`config.mk`:
```
export PLATFORM = asap7
export DESIGN_NAME = alu_arbiter_ctrl_flat
export DESIGN_NICKNAME = d
export VERILOG_FILES = /design/src/rtl/alu_arbiter_ctrl_if.sv /design/src/rtl/alu_arbiter_ctrl.sv /design/src/flat_wrapper.sv
export SDC_FILE = /design/constraint.sdc
export NUM_CORES = 1
export LEC_CHECK = 0
export ABC_AREA = 1
export BUFFER_PORTS_ARGS = -buffer_cell BUFx2_ASAP7_75t_R
export CORE_ASPECT_RATIO = 1.1
export CORE_MARGIN = 1.5
export CORE_UTILIZATION = 40
export CORNER = WC
export CTS_CLUSTER_SIZE = 24
export DETAILED_ROUTE_END_ITERATION = 10
export PLACE_DENSITY = 0.71
export SKIP_LAST_GASP = 1
export SYNTH_ARGS = -nofsm -noshare
export SYNTH_HDL_FRONTEND = slang
export SYNTH_SLANG_ARGS = --single-unit
```
`constraint.sdc`:
```
# times in ps, capacitances in fF
create_clock -name clk -period 310 [get_ports clk]
set_clock_uncertainty 15 [all_clocks]
set_input_delay 0 -clock clk [delete_from_list [all_inputs] [get_ports clk]]
set_output_delay 0 -clock clk [all_outputs]
set_load 5 [all_outputs]
```
`src/rtl/alu_arbiter_ctrl_if.sv`:
```
// Bundle of requester, shared-ALU and response signals for alu_arbiter_ctrl.
// slave: the arbiter itself; master: the surrounding requesters, ALU and consumer.
interface alu_arbiter_ctrl_if;
    logic       req0_valid;
    logic       req1_valid;
    logic       req0_ready;
    logic       req1_ready;
    logic [3:0] req0_a;
    logic [3:0] req0_b;
    logic [3:0] req1_a;
    logic [3:0] req1_b;
    logic       req0_cin;
    logic       req1_cin;
    logic [2:0] req0_ctrl;
    logic [2:0] req1_ctrl;
    logic [3:0] alu_a;
    logic [3:0] alu_b;
    logic       alu_cin;
    logic [2:0] alu_ctrl;
    logic [3:0] alu_out;
    logic       alu_cout;
    logic       rsp_valid;
    logic       rsp_ready;
    logic       rsp_id;
    logic [4:0] rsp_data;
    logic       busy;
    logic [7:0] op_count;

    modport slave (
        input  req0_valid, req1_valid, req0_a, req0_b, req1_a, req1_b,
        input  req0_cin, req1_cin, req0_ctrl, req1_ctrl,
        input  alu_out, alu_cout, rsp_ready,
        output req0_ready, req1_ready, alu_a, alu_b, alu_cin, alu_ctrl,
        output rsp_valid, rsp_id, rsp_data, busy, op_count
    );

    modport master (
        output req0_valid, req1_valid, req0_a, req0_b, req1_a, req1_b,
        output req0_cin, req1_cin, req0_ctrl, req1_ctrl,
        output alu_out, alu_cout, rsp_ready,
        input  req0_ready, req1_ready, alu_a, alu_b, alu_cin, alu_ctrl,
        input  rsp_valid, rsp_id, rsp_data, busy, op_count
    );
endinterface

```
`src/rtl/alu_arbiter_ctrl.sv`:
```
// Two-requester round-robin arbiter in front of a shared combinational 4-bit ALU.
// Accepted operands are held on the ALU for HOLD_CYCLES cycles, then the result is
// captured and offered on a valid/ready response channel.
module alu_arbiter_ctrl #(
    parameter int unsigned HOLD_CYCLES = 1
) (
    input logic          clk,
    input logic          rst_n,
    alu_arbiter_ctrl_if.slave bus
);
    typedef enum logic [1:0] {StIdle, StDrive, StResp} state_e;

    localparam logic [3:0] HoldInit = 4'(HOLD_CYCLES - 1);

    state_e     state_q, state_d;
    logic       ptr_q, ptr_d;
    logic       owner_q, owner_d;
    logic [3:0] cnt_q, cnt_d;
    logic [3:0] alu_a_q, alu_a_d;
    logic [3:0] alu_b_q, alu_b_d;
    logic       alu_cin_q, alu_cin_d;
    logic [2:0] alu_ctrl_q, alu_ctrl_d;
    logic [4:0] rsp_data_q, rsp_data_d;
    logic [7:0] op_count_q, op_count_d;

    logic       grant_any;
    logic       grant_id;
    logic       accept;

    // Round-robin pick: the pointer's requester wins a tie, a lone requester always wins.
    always_comb begin
        grant_any = bus.req0_valid | bus.req1_valid;
        if (!ptr_q) begin
            grant_id = bus.req0_valid ? 1'b0 : 1'b1;
        end else begin
            grant_id = bus.req1_valid ? 1'b1 : 1'b0;
        end
    end

    // Next-state logic for the FSM and all datapath registers.
    always_comb begin
        state_d    = state_q;
        ptr_d      = ptr_q;
        owner_d    = owner_q;
        cnt_d      = cnt_q;
        alu_a_d    = alu_a_q;
        alu_b_d    = alu_b_q;
        alu_cin_d  = alu_cin_q;
        alu_ctrl_d = alu_ctrl_q;
        rsp_data_d = rsp_data_q;
        op_count_d = op_count_q;
        accept     = 1'b0;
        unique case (state_q)
            StIdle: begin
                if (grant_any) begin
                    accept     = 1'b1;
                    owner_d    = grant_id;
                    alu_a_d    = grant_id ? bus.req1_a    : bus.req0_a;
                    alu_b_d    = grant_id ? bus.req1_b    : bus.req0_b;
                    alu_cin_d  = grant_id ? bus.req1_cin  : bus.req0_cin;
                    alu_ctrl_d = grant_id ? bus.req1_ctrl : bus.req0_ctrl;
                    cnt_d      = HoldInit;
                    state_d    = StDrive;
                end
            end
            StDrive: begin
                if (cnt_q == 4'd0) begin
                    rsp_data_d = {bus.alu_cout, bus.alu_out};
                    state_d    = StResp;
                end else begin
                    cnt_d = cnt_q - 4'd1;
                end
            end
            StResp: begin
                // Fairness advances only on a completed response, not on accept.
                if (bus.rsp_ready) begin
                    ptr_d      = ~ptr_q;
                    op_count_d = op_count_q + 8'd1;
                    state_d    = StIdle;
                end
            end
            default: state_d = StIdle;
        endcase
    end

    // State and datapath registers; reset drops any in-flight operation.
    always_ff @(posedge clk or negedge rst_n) begin
        if (!rst_n) begin
            state_q    <= StIdle;
            ptr_q      <= 1'b0;
            owner_q    <= 1'b0;
            cnt_q      <= 4'd0;
            alu_a_q    <= 4'd0;
            alu_b_q    <= 4'd0;
            alu_cin_q  <= 1'b0;
            alu_ctrl_q <= 3'd0;
            rsp_data_q <= 5'd0;
            op_count_q <= 8'd0;
        end else begin
            state_q    <= state_d;
            ptr_q      <= ptr_d;
            owner_q    <= owner_d;
            cnt_q      <= cnt_d;
            alu_a_q    <= alu_a_d;
            alu_b_q    <= alu_b_d;
            alu_cin_q  <= alu_cin_d;
            alu_ctrl_q <= alu_ctrl_d;
            rsp_data_q <= rsp_data_d;
            op_count_q <= op_count_d;
        end
    end

    // Ready is gated by rst_n so a held request cannot see ready while reset is low.
    assign bus.req0_ready = rst_n & accept & ~grant_id;
    assign bus.req1_ready = rst_n & accept & grant_id;
    assign bus.alu_a      = alu_a_q;
    assign bus.alu_b      = alu_b_q;
    assign bus.alu_cin    = alu_cin_q;
    assign bus.alu_ctrl   = alu_ctrl_q;
    assign bus.rsp_valid  = (state_q == StResp);
    assign bus.rsp_id     = owner_q;
    assign bus.rsp_data   = rsp_data_q;
    assign bus.busy       = (state_q != StIdle);
    assign bus.op_count   = op_count_q;
endmodule

```
`src/flat_wrapper.sv`:
```
// flat-port wrapper written by rule: the top's interface ports become plain ports
module alu_arbiter_ctrl_flat 
#(
    parameter int unsigned HOLD_CYCLES = 1
)
  (clk, rst_n, bus_req0_valid, bus_req1_valid, bus_req0_a, bus_req0_b, bus_req1_a, bus_req1_b, bus_req0_cin, bus_req1_cin, bus_req0_ctrl, bus_req1_ctrl, bus_alu_out, bus_alu_cout, bus_rsp_ready, bus_req0_ready, bus_req1_ready, bus_alu_a, bus_alu_b, bus_alu_cin, bus_alu_ctrl, bus_rsp_valid, bus_rsp_id, bus_rsp_data, bus_busy, bus_op_count);
  alu_arbiter_ctrl_if bus_i ();
  input logic clk;
  input logic rst_n;
  input wire logic [$bits(bus_i.req0_valid)-1:0] bus_req0_valid;
  input wire logic [$bits(bus_i.req1_valid)-1:0] bus_req1_valid;
  input wire logic [$bits(bus_i.req0_a)-1:0] bus_req0_a;
  input wire logic [$bits(bus_i.req0_b)-1:0] bus_req0_b;
  input wire logic [$bits(bus_i.req1_a)-1:0] bus_req1_a;
  input wire logic [$bits(bus_i.req1_b)-1:0] bus_req1_b;
  input wire logic [$bits(bus_i.req0_cin)-1:0] bus_req0_cin;
  input wire logic [$bits(bus_i.req1_cin)-1:0] bus_req1_cin;
  input wire logic [$bits(bus_i.req0_ctrl)-1:0] bus_req0_ctrl;
  input wire logic [$bits(bus_i.req1_ctrl)-1:0] bus_req1_ctrl;
  input wire logic [$bits(bus_i.alu_out)-1:0] bus_alu_out;
  input wire logic [$bits(bus_i.alu_cout)-1:0] bus_alu_cout;
  input wire logic [$bits(bus_i.rsp_ready)-1:0] bus_rsp_ready;
  output wire logic [$bits(bus_i.req0_ready)-1:0] bus_req0_ready;
  output wire logic [$bits(bus_i.req1_ready)-1:0] bus_req1_ready;
  output wire logic [$bits(bus_i.alu_a)-1:0] bus_alu_a;
  output wire logic [$bits(bus_i.alu_b)-1:0] bus_alu_b;
  output wire logic [$bits(bus_i.alu_cin)-1:0] bus_alu_cin;
  output wire logic [$bits(bus_i.alu_ctrl)-1:0] bus_alu_ctrl;
  output wire logic [$bits(bus_i.rsp_valid)-1:0] bus_rsp_valid;
  output wire logic [$bits(bus_i.rsp_id)-1:0] bus_rsp_id;
  output wire logic [$bits(bus_i.rsp_data)-1:0] bus_rsp_data;
  output wire logic [$bits(bus_i.busy)-1:0] bus_busy;
  output wire logic [$bits(bus_i.op_count)-1:0] bus_op_count;
  assign bus_i.req0_valid = bus_req0_valid;
  assign bus_i.req1_valid = bus_req1_valid;
  assign bus_i.req0_a = bus_req0_a;
  assign bus_i.req0_b = bus_req0_b;
  assign bus_i.req1_a = bus_req1_a;
  assign bus_i.req1_b = bus_req1_b;
  assign bus_i.req0_cin = bus_req0_cin;
  assign bus_i.req1_cin = bus_req1_cin;
  assign bus_i.req0_ctrl = bus_req0_ctrl;
  assign bus_i.req1_ctrl = bus_req1_ctrl;
  assign bus_i.alu_out = bus_alu_out;
  assign bus_i.alu_cout = bus_alu_cout;
  assign bus_i.rsp_ready = bus_rsp_ready;
  assign bus_req0_ready = bus_i.req0_ready;
  assign bus_req1_ready = bus_i.req1_ready;
  assign bus_alu_a = bus_i.alu_a;
  assign bus_alu_b = bus_i.alu_b;
  assign bus_alu_cin = bus_i.alu_cin;
  assign bus_alu_ctrl = bus_i.alu_ctrl;
  assign bus_rsp_valid = bus_i.rsp_valid;
  assign bus_rsp_id = bus_i.rsp_id;
  assign bus_rsp_data = bus_i.rsp_data;
  assign bus_busy = bus_i.busy;
  assign bus_op_count = bus_i.op_count;
  alu_arbiter_ctrl #(.HOLD_CYCLES(HOLD_CYCLES)) u_core (.clk(clk), .rst_n(rst_n), .bus(bus_i));
endmodule
```
=== Word level (Yosys, flattened, before mapping) ===
Index checks and enable logic that the tools add are counted.

* Flip-flop bits (word level): 33

* Eq/ne operators: 6
* Mux-type cells: 16
* Bitwise logic cells: 6
* Add/sub/neg operators: 2
* Reduce and logical (&&, ||, !) cells: 9

{| class="wikitable"
|+ Operator list
! cell !! number
|-
| 2-to-1 mux 4 bit || 4
|-
| adder 8 x 1 -> 8 bit, second input constant || 1
|-
| case mux 4 bit (2 select lines) || 1
|-
| 2-to-1 mux 1 bit || 6
|-
| 2-to-1 mux 2 bit || 3
|-
| case mux 2 bit (3 select lines) || 1
|-
| AND reduction 2 bit || 3
|-
| AND reduction 3 bit || 2
|-
| logical NOT 4 bit || 1
|-
| != test 2 x 1 -> 1 bit, second input constant || 2
|-
| != test 2 bit, second input constant || 2
|-
| nonzero test 2 bit || 2
|-
| subtractor 4 x 1 -> 4 bit, second input constant || 1
|-
| bitwise AND 1 bit || 3
|-
| 2-to-1 mux 3 bit || 1
|-
| == test 2 x 1 -> 1 bit, second input constant || 1
|-
| == test 2 bit, second input constant || 1
|-
| logical NOT 2 bit || 1
|-
| NOT 1 bit || 2
|-
| bitwise OR 1 bit || 1
|}

=== Depth between registers and ports, before layout ===
Gate-level depths: netlist (run 1).

* Depth in word-level cells: 5
* Mapped depth: 7

=== Worst setup path after synthesis (run 1) ===
OpenSTA, ideal clock, no wires.

* Path type: reg-to-reg
* From: reg u_core.state_q[1]
* To: reg u_core.alu_a_q[0] (netlist: u_core.bus.alu_a[0])
* Cell stages (with the launch flop): 6
* Arrival: 324.2 ps
* Setup time: 39.3 ps
* Slack: -68.5 ps
* Cell sequence: DFFASRHQNx1 -> NAND2x2 -> AOI21x1 -> BUFx6f -> BUFx3 -> OAI22x1

* Longest elaborated chain between the ends: 2

{| class="wikitable"
|+ RTL lines
! item !! RTL line !! source
|-
| start: declaration || alu_arbiter_ctrl.sv:15 || <nowiki>state_e state_q, state_d;</nowiki>
|-
| start signal: assignment || alu_arbiter_ctrl.sv:89 || <nowiki>state_q <= StIdle;</nowiki>
|-
| start signal: assignment || alu_arbiter_ctrl.sv:100 || <nowiki>state_q <= state_d;</nowiki>
|-
| logical NOT 2 bit || alu_arbiter_ctrl.sv:53 || <nowiki>unique case (state_q)</nowiki>
|-
| AND reduction 2 bit (no source line) || - ||
|-
| end signal: assignment || alu_arbiter_ctrl.sv:104 || <nowiki>alu_a_q <= alu_a_d;</nowiki>
|-
| end: declaration || alu_arbiter_ctrl.sv:19 || <nowiki>logic [3:0] alu_a_q, alu_a_d;</nowiki>
|}

No other way between the ends.
A chain may end at the register's enable or synchronous reset.

=== Worst setup path after layout (run 1) ===
* From: reg u_core.ptr_q
* To: out bus_req0_ready

* Longest elaborated chain between the ends: 3

{| class="wikitable"
|+ RTL lines
! item !! RTL line !! source
|-
| start: declaration || alu_arbiter_ctrl.sv:16 || <nowiki>logic ptr_q, ptr_d;</nowiki>
|-
| start signal: assignment || alu_arbiter_ctrl.sv:101 || <nowiki>ptr_q <= ptr_d;</nowiki>
|-
| 2-to-1 mux 1 bit || alu_arbiter_ctrl.sv:33 || <nowiki>if (!ptr_q) begin</nowiki>
|-
| NOT 1 bit || alu_arbiter_ctrl.sv:114 || <nowiki>assign bus.req0_ready = rst_n & accept & ~grant_id;</nowiki>
|-
| bitwise AND 1 bit || alu_arbiter_ctrl.sv:114 ||
|-
| end: declaration || flat_wrapper.sv:23 || <nowiki>output wire logic [$bits(bus_i.req0_ready)-1:0] bus_req0_ready;</nowiki>
|}

No other way between the ends.

==> key figures, run 1 <==
Outcome
  • Outcome: finished, violations left
  • Failing checks: negative setup slack

Yosys
  • Flops & latches, synth: 33
  • Synthesized area: ~28 sq um
  • Syn_area_per_cell: 0.1404 sq um
  • Main combinational cell family by area after synthesis: simple AND/OR/NAND/NOR gates
  • Seq/Total Area, Yosys: about 44%
  • Compound-Gate Fraction of Synth Area: just under 20%
  • Gate Count Post-Synth: 201
  • Xor and xnor fraction of the mapped netlist area: under 10%
  • Ys Warns: 1
  • Simple-Gate Fraction of Synth Area: a little under a quarter
  • Synthesized-area fraction occupied by adder cells: 0%
  • Cell variety after synth: 25

Timing
  • Min Clock Period, post-route: 399.8 ps
  • Hold violation count in the final report: 0
  • FMAX: roughly 2500 MHz
  • RSZ-0062 raised after global routing: true
  • Slew headroom: between 20% and 30%
  • Crit share post-route: 129.0%
  • Worst hold margin: 5.792 ps
  • Worst slew pin tran: 224.4 ps
  • Final-report max-slew violation count: 0
  • Post-route setup slack: -89.77 ps
  • Final setup fails: 36

Global route
  • Global-route wire length before repair: approximately 1.2 mm
  • M2 Resource Use GR: 13.73%
  • GR Util All Layers: about 7.3%
  • Most Crowded Layer GR: M3
  • Number of global-route vias before repair: around 2700
  • Pin count of the biggest net entering global routing: 33
  • Remaining global-route overflow: 0
  • M4 Use GR: 1.528%
  • M3 Track Usage GR: 16.58%

Detailed routing
  • Wire per inst: 1.558 um
  • Drt via density: 5.446
  • Total Wirelength: 779 um
  • DR vias: roughly 2700
  • DRC errors left: 0
  • Drt pass-1 iters: 2
  • DRT antenna net count: 0
  • 1st-iter DRT viols: between 100 and 150

Final layout
  • Share of cells above drive strength 1: between 50% and 60%
  • Syn-to-layout area delta: 74.52%
  • ANT cells: 0
  • Fin cells: 500
  • Post-Route Utilization: 71.30%
  • Most common cell after layout, fill and taps aside: BUFx2
  • Fillers: 344
  • Most frequent cells in the layout: BUFx2, DFFASRHQNx1, TIEHIx1
  • Final nets: ~470

Clock tree
  • CTS tree: done
  • Clock latency on the worst-skew pair: 76 ps
  • Clock root buffer: BUFx2
  • H-tree depth: 2
  • Clk slew on worst S/H paths: 49 ps
  • Clk buf depth: 2
  • Clock sinks: 33
  • CTS buffer count: 5

Place
  • GP Congestion: 0.5261
  • PortBufs: 63
  • # placed instances: 383
  • Pre-CTS setup slack: -24.19 ps
  • DP HPWL: 487.2 um

Critical path
  • Arrival time at the worst endpoint: 385 ps
  • Crit-path slowest cell: DFFASRHQNx1
  • Delay-heaviest family, CP: flip-flops
  • Worst setup path class: flip-flop to output pin
  • Startpoint Class: flip-flop
  • Sequence of cells on the critical path: NOR2x1 -> AOI21x1 -> INVx2 -> BUFx6f -> AND3x1 -> BUFx3
  • Worst-path maximum fanout: 3
  • Worst Setup End Kind: output pin
  • CP peak stage delay: between 100 and 150 ps
  • CP bufs+invs: 3
  • Critical Path RT: 295 ps

Floorplanning
  • Starting density of the core: 40.86%
  • Die width: 11.01 um
  • Die footprint: 130.0 sq um
  • DIE HEIGHT: around 12 um
  • Row count: 32
  • # IOs: 64
  • Placeable Area: 69.05 sq um

Flow run
  • Max-cap violations: 0

Pwr
  • PwrDens: 16880 nW/um^2
  • Leak: around 530 nW
  • Peak supply drop: around 4.4 mV
  • Power Total: 0.8310 mW

Min path
  • Hold crit path type: primary input to flip-flop
synth_stat cells:
cell | instances | area (sq um)
INVx1 | 36 | 1.575
DFFASRHQNx1 | 33 | 12.51
NOR2x1 | 27 | 2.362
OAI21x1 | 15 | 1.750
OAI22x1 | 12 | 1.750
NAND2x1 | 11 | 0.9623
AO21x1 | 10 | 0.8748
AOI21x1 | 8 | 0.9331
AND2x2 | 7 | 0.6124
AND3x1 | 5 | 0.4374
NAND2x2 | 5 | 0.7290
OR3x1 | 5 | 0.4374
XOR2x2 | 5 | 0.8019
NAND3x1 | 4 | 0.6415
BUFx2 | 3 | 0.2187
INVx2 | 3 | 0.1750
BUFx3 | 2 | 0.1750
BUFx6f | 2 | 0.2916
NOR3x1 | 2 | 0.3208
AND2x4 | 1 | 0.1458
AO32x1 | 1 | 0.1166
INVx4 | 1 | 0.08748
OA21x2 | 1 | 0.1021
TIEHIx1 | 1 | 0.04374
XNOR2x2 | 1 | 0.1604
cell type report:
class                      instances  area (sq um)  share of cell area, %
clock buffer                       8        0.9185                  1.866
inverter                          40         1.954                  3.968
multi-input combinational        120         13.79                  28.01
sequential                        33         12.51                  25.41
tap                               64         1.866                  3.790
tie                               33         1.443                  2.932
timing repair buffer             202         16.75                  34.02
flip-flops by register name, summed over array words and instances, names as in the netlist:
register	flops
u_core.bus.op_count	8
u_core.bus.rsp_data	5
u_core.bus.alu_a	4
u_core.bus.alu_b	4
u_core.cnt_q	4
u_core.bus.alu_ctrl	3
u_core.state_q	2
u_core.bus.alu_cin	1
u_core.bus.rsp_id	1
u_core.ptr_q	1
cells by family (layout without fill, tap and decap cells):
| kind of cell | Yosys count | after routing |
|---|---|---|
| AND/OR/NAND/NOR | 67 | 67 |
| AO/OA/AOI/OAI | 47 | 47 |
| buffers and inverters | 47 | 250 |
| flip-flops | 33 | 33 |
| XOR/XNOR | 6 | 6 |
| other | 1 | 33 |
per-stage QoR:
stage | TNS (ps) | instance area (sq um)
after floorplan | -1031 | 29.98
after global placement | -415.5 | 38.24
after detailed placement | -554.0 | 38.24
after CTS | -1274 | 47.41
after global routing | -1837 | 49.24
final | -1532 | 49.24
layer usage:
metal / wire length [um] / up-vias / share of wire, %
M7: 0 / - / 0
M6: 0 / 0 / 0
M5: 63 / 0 / 8.1
M4: 46 / 56 / 5.9
M3: 421 / 160 / 54
M2: 248 / 1441 / 32
M1: - / 1066 / -
final timing paths:
check	start	end	slack (ps)	depth (start not counted)
hold reg to reg	u_core.bus.alu_ctrl[2]$_DFFE_PN0P_	u_core.bus.alu_ctrl[2]$_DFFE_PN0P_	66	1
setup / recovery	u_core.ptr_q$_DFFE_PN0P_	bus_req0_ready	-90	6
min in group asynchronous	rst_n	u_core.bus.alu_b[0]$_DFFE_PN0P_	18	6
max in group asynchronous	rst_n	u_core.bus.rsp_data[0]$_DFFE_PN0P_	171	5
hold / removal	bus_req1_valid	u_core.bus.alu_b[2]$_DFFE_PN0P_	6	6
setup reg to reg	u_core.ptr_q$_DFFE_PN0P_	u_core.bus.alu_a[0]$_DFFE_PN0P_	-78	8
worst register-to-register path: stages, from the launching register on:
cell         delay, ps
DFFASRHQNx1        120
NOR2x1              32
AOI21x1             30
INVx2               24
BUFx6f              28
BUFx2               31
BUFx12f             33
NOR2x1              22
OAI22x1             22
power by group:
group,internal [mW],switching [mW],total [mW]
registers,0.167,0.0362,0.203
logic,0.255,0.299,0.554
clock network,0.0403,0.0334,0.0738
what timing repair did:
item	CTS	global route
endpoints found under the hold margin	57	0
gates cloned	1	1
endpoints found under the setup margin	41	40
hold buffers	92	0
setup buffers	10	8
resized for setup	33	32
pin swaps	7	10
(Power assumes the default switching activity.)
==> run 2: changes to the inputs <==
ABC_AREA = not set   (was 1)
PLACE_DENSITY = 0.73   (was 0.71)
==> key figures, run 2 <==
Outcome
  • Outcome: finished, violations left
  • Failing checks: negative setup slack

Final layout
  • Area of the multi-input gates: 8.821 sq um (-36%)
  • Area occupied by registers: 12.51 sq um (unchanged)
  • Most frequent cells in the layout: BUFx2, DFFASRHQNx1, TIEHIx1
  • Fin cells: 431 (-14%)
  • Most common cell after layout, fill and taps aside: BUFx2
  • Max reg flops: 8 (unchanged)
  • Syn-to-layout area delta: 74.08%
  • Share of cells above drive strength 1: 58.18% (+0.38 points)
  • Final nets: 406 (-13%)
  • Post-Route Utilization: 72.08% (+0.77 points)
  • Cell area after layout: 40.84 sq um (-17%)
  • ANT cells: 0 (unchanged)
  • Fillers: 273 (-21%)

Clock tree
  • Clock sinks: 33 (unchanged)
  • Clk buf depth: 2 (unchanged)
  • CTS tree: done
  • Clk slew on worst S/H paths: 46 ps (-3 ps)
  • CTS buffer count: 5 (unchanged)
  • Clock root buffer: BUFx2
  • Clock latency on the worst-skew pair: 75 ps (about the same)
  • H-tree depth: 2 (unchanged)

Min path
  • Hold crit path type: primary input to flip-flop
  • Hold path depth: 5 (-1)
  • Hold Path Origin: bus_req1_valid

Critical path
  • Worst r2r path cells: 4 (-4)
  • Critical Path RT: 342 ps (+47 ps)
  • Crit path depth: 4 (-2)
  • Startpoint Class: flip-flop
  • Arrival time at the worst endpoint: 401 ps (+16 ps)
  • CP bufs+invs: 1 (-2)
  • Worst-path maximum fanout: 7 (+4)
  • Worst Setup End Kind: flip-flop
  • Crit-path slowest cell: DFFASRHQNx1
  • Delay-heaviest family, CP: simple AND/OR/NAND/NOR gates
  • Reg2reg setup slack: -59 ps (+19 ps)
  • Sequence of cells on the critical path: BUFx2 -> OR4x1 -> OR3x1 -> XNOR2x2
  • FF-to-FF Start: u_core.state_q[1]$_DFFE_PN0P_
  • Worst setup path class: flip-flop to flip-flop
  • Crit. Startpoint: u_core.state_q[1]$_DFFE_PN0P_
  • CP peak stage delay: 99 ps (-21 ps)

Floorplanning
  • Die footprint: 113.6 sq um (-13%)
  • # IOs: 64 (unchanged)
  • Placeable Area: 56.66 sq um (-18%)
  • Row count: 29 (-9.4%)
  • Die width: 10.30 um (-6.4%)
  • Starting density of the core: 41.40% (+0.55 points)
  • DIE HEIGHT: 11.03 um (-6.6%)

Yosys
  • Post-synth top area cell: DFFASRHQNx1
  • Cell variety after synth: 23 (-8.0%)
  • Gate Count Post-Synth: 154 (-23%)
  • Syn_area_per_cell: 0.1523 sq um (+8.5%)
  • Most frequent cells after synthesis: DFFASRHQNx1, INVx1, NOR2x1
  • Synth top area share: 53.33% (+9.0 points)
  • Compound-Gate Fraction of Synth Area: 14.98% (-4.6 points)
  • Synthesized area: 23.46 sq um (-17%)
  • Simple-Gate Fraction of Synth Area: 16.90% (-6.7 points)
  • Ys async rst share: 100.0% (unchanged)
  • Synthesized-area fraction occupied by adder cells: 0% (unchanged)
  • Flops & latches, synth: 33 (unchanged)
  • Main flop type after synthesis: DFFASRHQNx1
  • Xor and xnor fraction of the mapped netlist area: 4.972% (+1.6 points)
  • Ys Warns: 1 (unchanged)
  • Main combinational cell family by area after synthesis: simple AND/OR/NAND/NOR gates
  • Seq/Total Area, Yosys: 53.33% (+9.0 points)
  • Synth top area cells: DFFASRHQNx1, AO221x1, NOR2x1

Timing
  • Crit share post-route: 118.9% (-10 points)
  • Final setup fails: 35 (-2.8%)
  • Min Clock Period, post-route: 368.6 ps (-31.13 ps)
  • Hold violation count in the final report: 0 (unchanged)
  • Worst hold margin: 3.253 ps (-2.539 ps)
  • Final setup TNS: -1023 ps (+509.4 ps)
  • Worst slew pin tran: 128.6 ps (-95.73 ps)
  • RSZ-0062 raised after global routing: true
  • Final-report max-slew violation count: 0 (unchanged)
  • Slew headroom: 59.80% (+30 points)
  • Post-route setup slack: -58.64 ps (+31.13 ps)
  • FMAX: 2713 MHz (+8.4%)

Detailed routing
  • Drt via density: 5.239 (-3.8%)
  • DRT antenna net count: 0 (unchanged)
  • Total Wirelength: 654 um (-16%)
  • Drt pass-1 iters: 4 (+2)
  • DRC errors left: 0 (unchanged)
  • DR vias: 2258 (-17%)
  • Wire per inst: 1.517 um (-2.6%)
  • 1st-iter DRT viols: 44 (-58%)

Global route
  • Remaining global-route overflow: 0 (unchanged)
  • Global-route wire length before repair: 1.089 mm (-11%)
  • GR Util All Layers: 7.360% (+0.032 points)
  • Number of global-route vias before repair: 2276 (-15%)
  • Pin count of the biggest net entering global routing: 20 (-39%)

Pwr
  • Clock share of power: 8.1% (-0.8 points)
  • Leak: 409.9 nW (-22%)
  • Peak supply drop: 3.407 mV (-23%)
  • Power Total: 0.6229 mW (-25%)
  • Comb pwr share: 60.7% (-6.0 points)
  • Int Power: 0.3554 mW (-23%)
  • Switching portion of total power: 42.88% (-1.4 points)
  • PwrDens: 15250 nW/um^2 (-9.6%)
  • Seq pwr share: 31.2% (+6.8 points)
  • P_sw: 0.2671 mW (-27%)

Flow run
  • Max-cap violations: 0 (unchanged)

Place
  • GP Congestion: 0.5301 (+0.76%)
  • PortBufs: 63 (unchanged)
  • Pre-CTS setup slack: -37.88 ps (-13.69 ps)
  • Post-DP Area: 32.35 sq um (-15%)
  • # placed instances: 321 (-16%)
  • DP HPWL: 395.5 um (-19%)
==> run 2: cell count changes in the layout (fill, tap and decap cells not counted), moves of 5 or more <==
cell	before	now
AOI21x1	8	0
BUFx6f	18	6
NAND2x2	6	0
INVx2	9	4
OAI22x1	12	0
AO221x1	0	12
NAND2x1	10	1
BUFx3	17	6
OR4x1	0	7
BUFx2	168	180
NOR2x2	8	0
XOR2x2	5	0
OAI21x1	15	5
==> run 2: worst paths after layout <==
kind,to
min,u_core.cnt_q[3]$_DFFE_PN0P_
max,u_core.bus.op_count[6]$_DFFE_PN0P_
max in group asynchronous,u_core.bus.op_count[0]$_DFFE_PN0P_
min in group asynchronous,u_core.bus.alu_b[1]$_DFFE_PN0P_
max reg2reg,u_core.bus.op_count[6]$_DFFE_PN0P_
min reg2reg,u_core.bus.rsp_id$_DFFE_PN0P_
==> run 2: power groups by stage <==
stage / clock [mW] / sequential, mW / combinational [mW]
floorplan: 0 / 0.203 / 0.249
global placement: 0 / 0.198 / 0.339
detailed placement: 0 / 0.198 / 0.340
CTS: 0.0516 / 0.194 / 0.373
global route: 0.0549 / 0.198 / 0.394
finish: 0.0504 / 0.195 / 0.378
==> run 2: final cells by class <==
| cell class | instances | share of cell area [%] |
|---|---|---|
| well taps | 58 | 4.141 |
| tie cells | 33 | 3.534 |
| inverters | 35 | 3.963 |
| repair buffers | 186 | 34.70 |
| multi-input cells | 78 | 21.60 |
| clock buffers | 8 | 1.428 |
| flip-flops and latches | 33 | 30.63 |
==> run 2: worst min-delay path, stage by stage <==
cell	delay (ps)
BUFx2	19
BUFx2	25
OA21x2	35
BUFx2	31
AOI211x1	14
==> run 2: repair_timing <==
item	4_1_cts	5_1_grt
cloned	1	0
setup buffers	5	0
hold endpoints to repair	38	0
setup endpoints to repair	36	38
pin swaps	4	3
resized for setup	17	7
hold buffers	96	0
==> run 2: cell families after synthesis <==
family | after synthesis
xor+xnor | 7
flops | 33
other cells | 1
simple gates | 43
buf+inv | 42
compound gates | 28
==> run 2: routing by layer <==
metal  up-vias  track usage, %  routed length [um]
M1         897               -                   -
M2        1191           15.14                 230
M3         138           15.07                 324
M4          32           2.630                  62
M5           0           3.020                  36
M6           0               0                   0
M7           -               0                   0
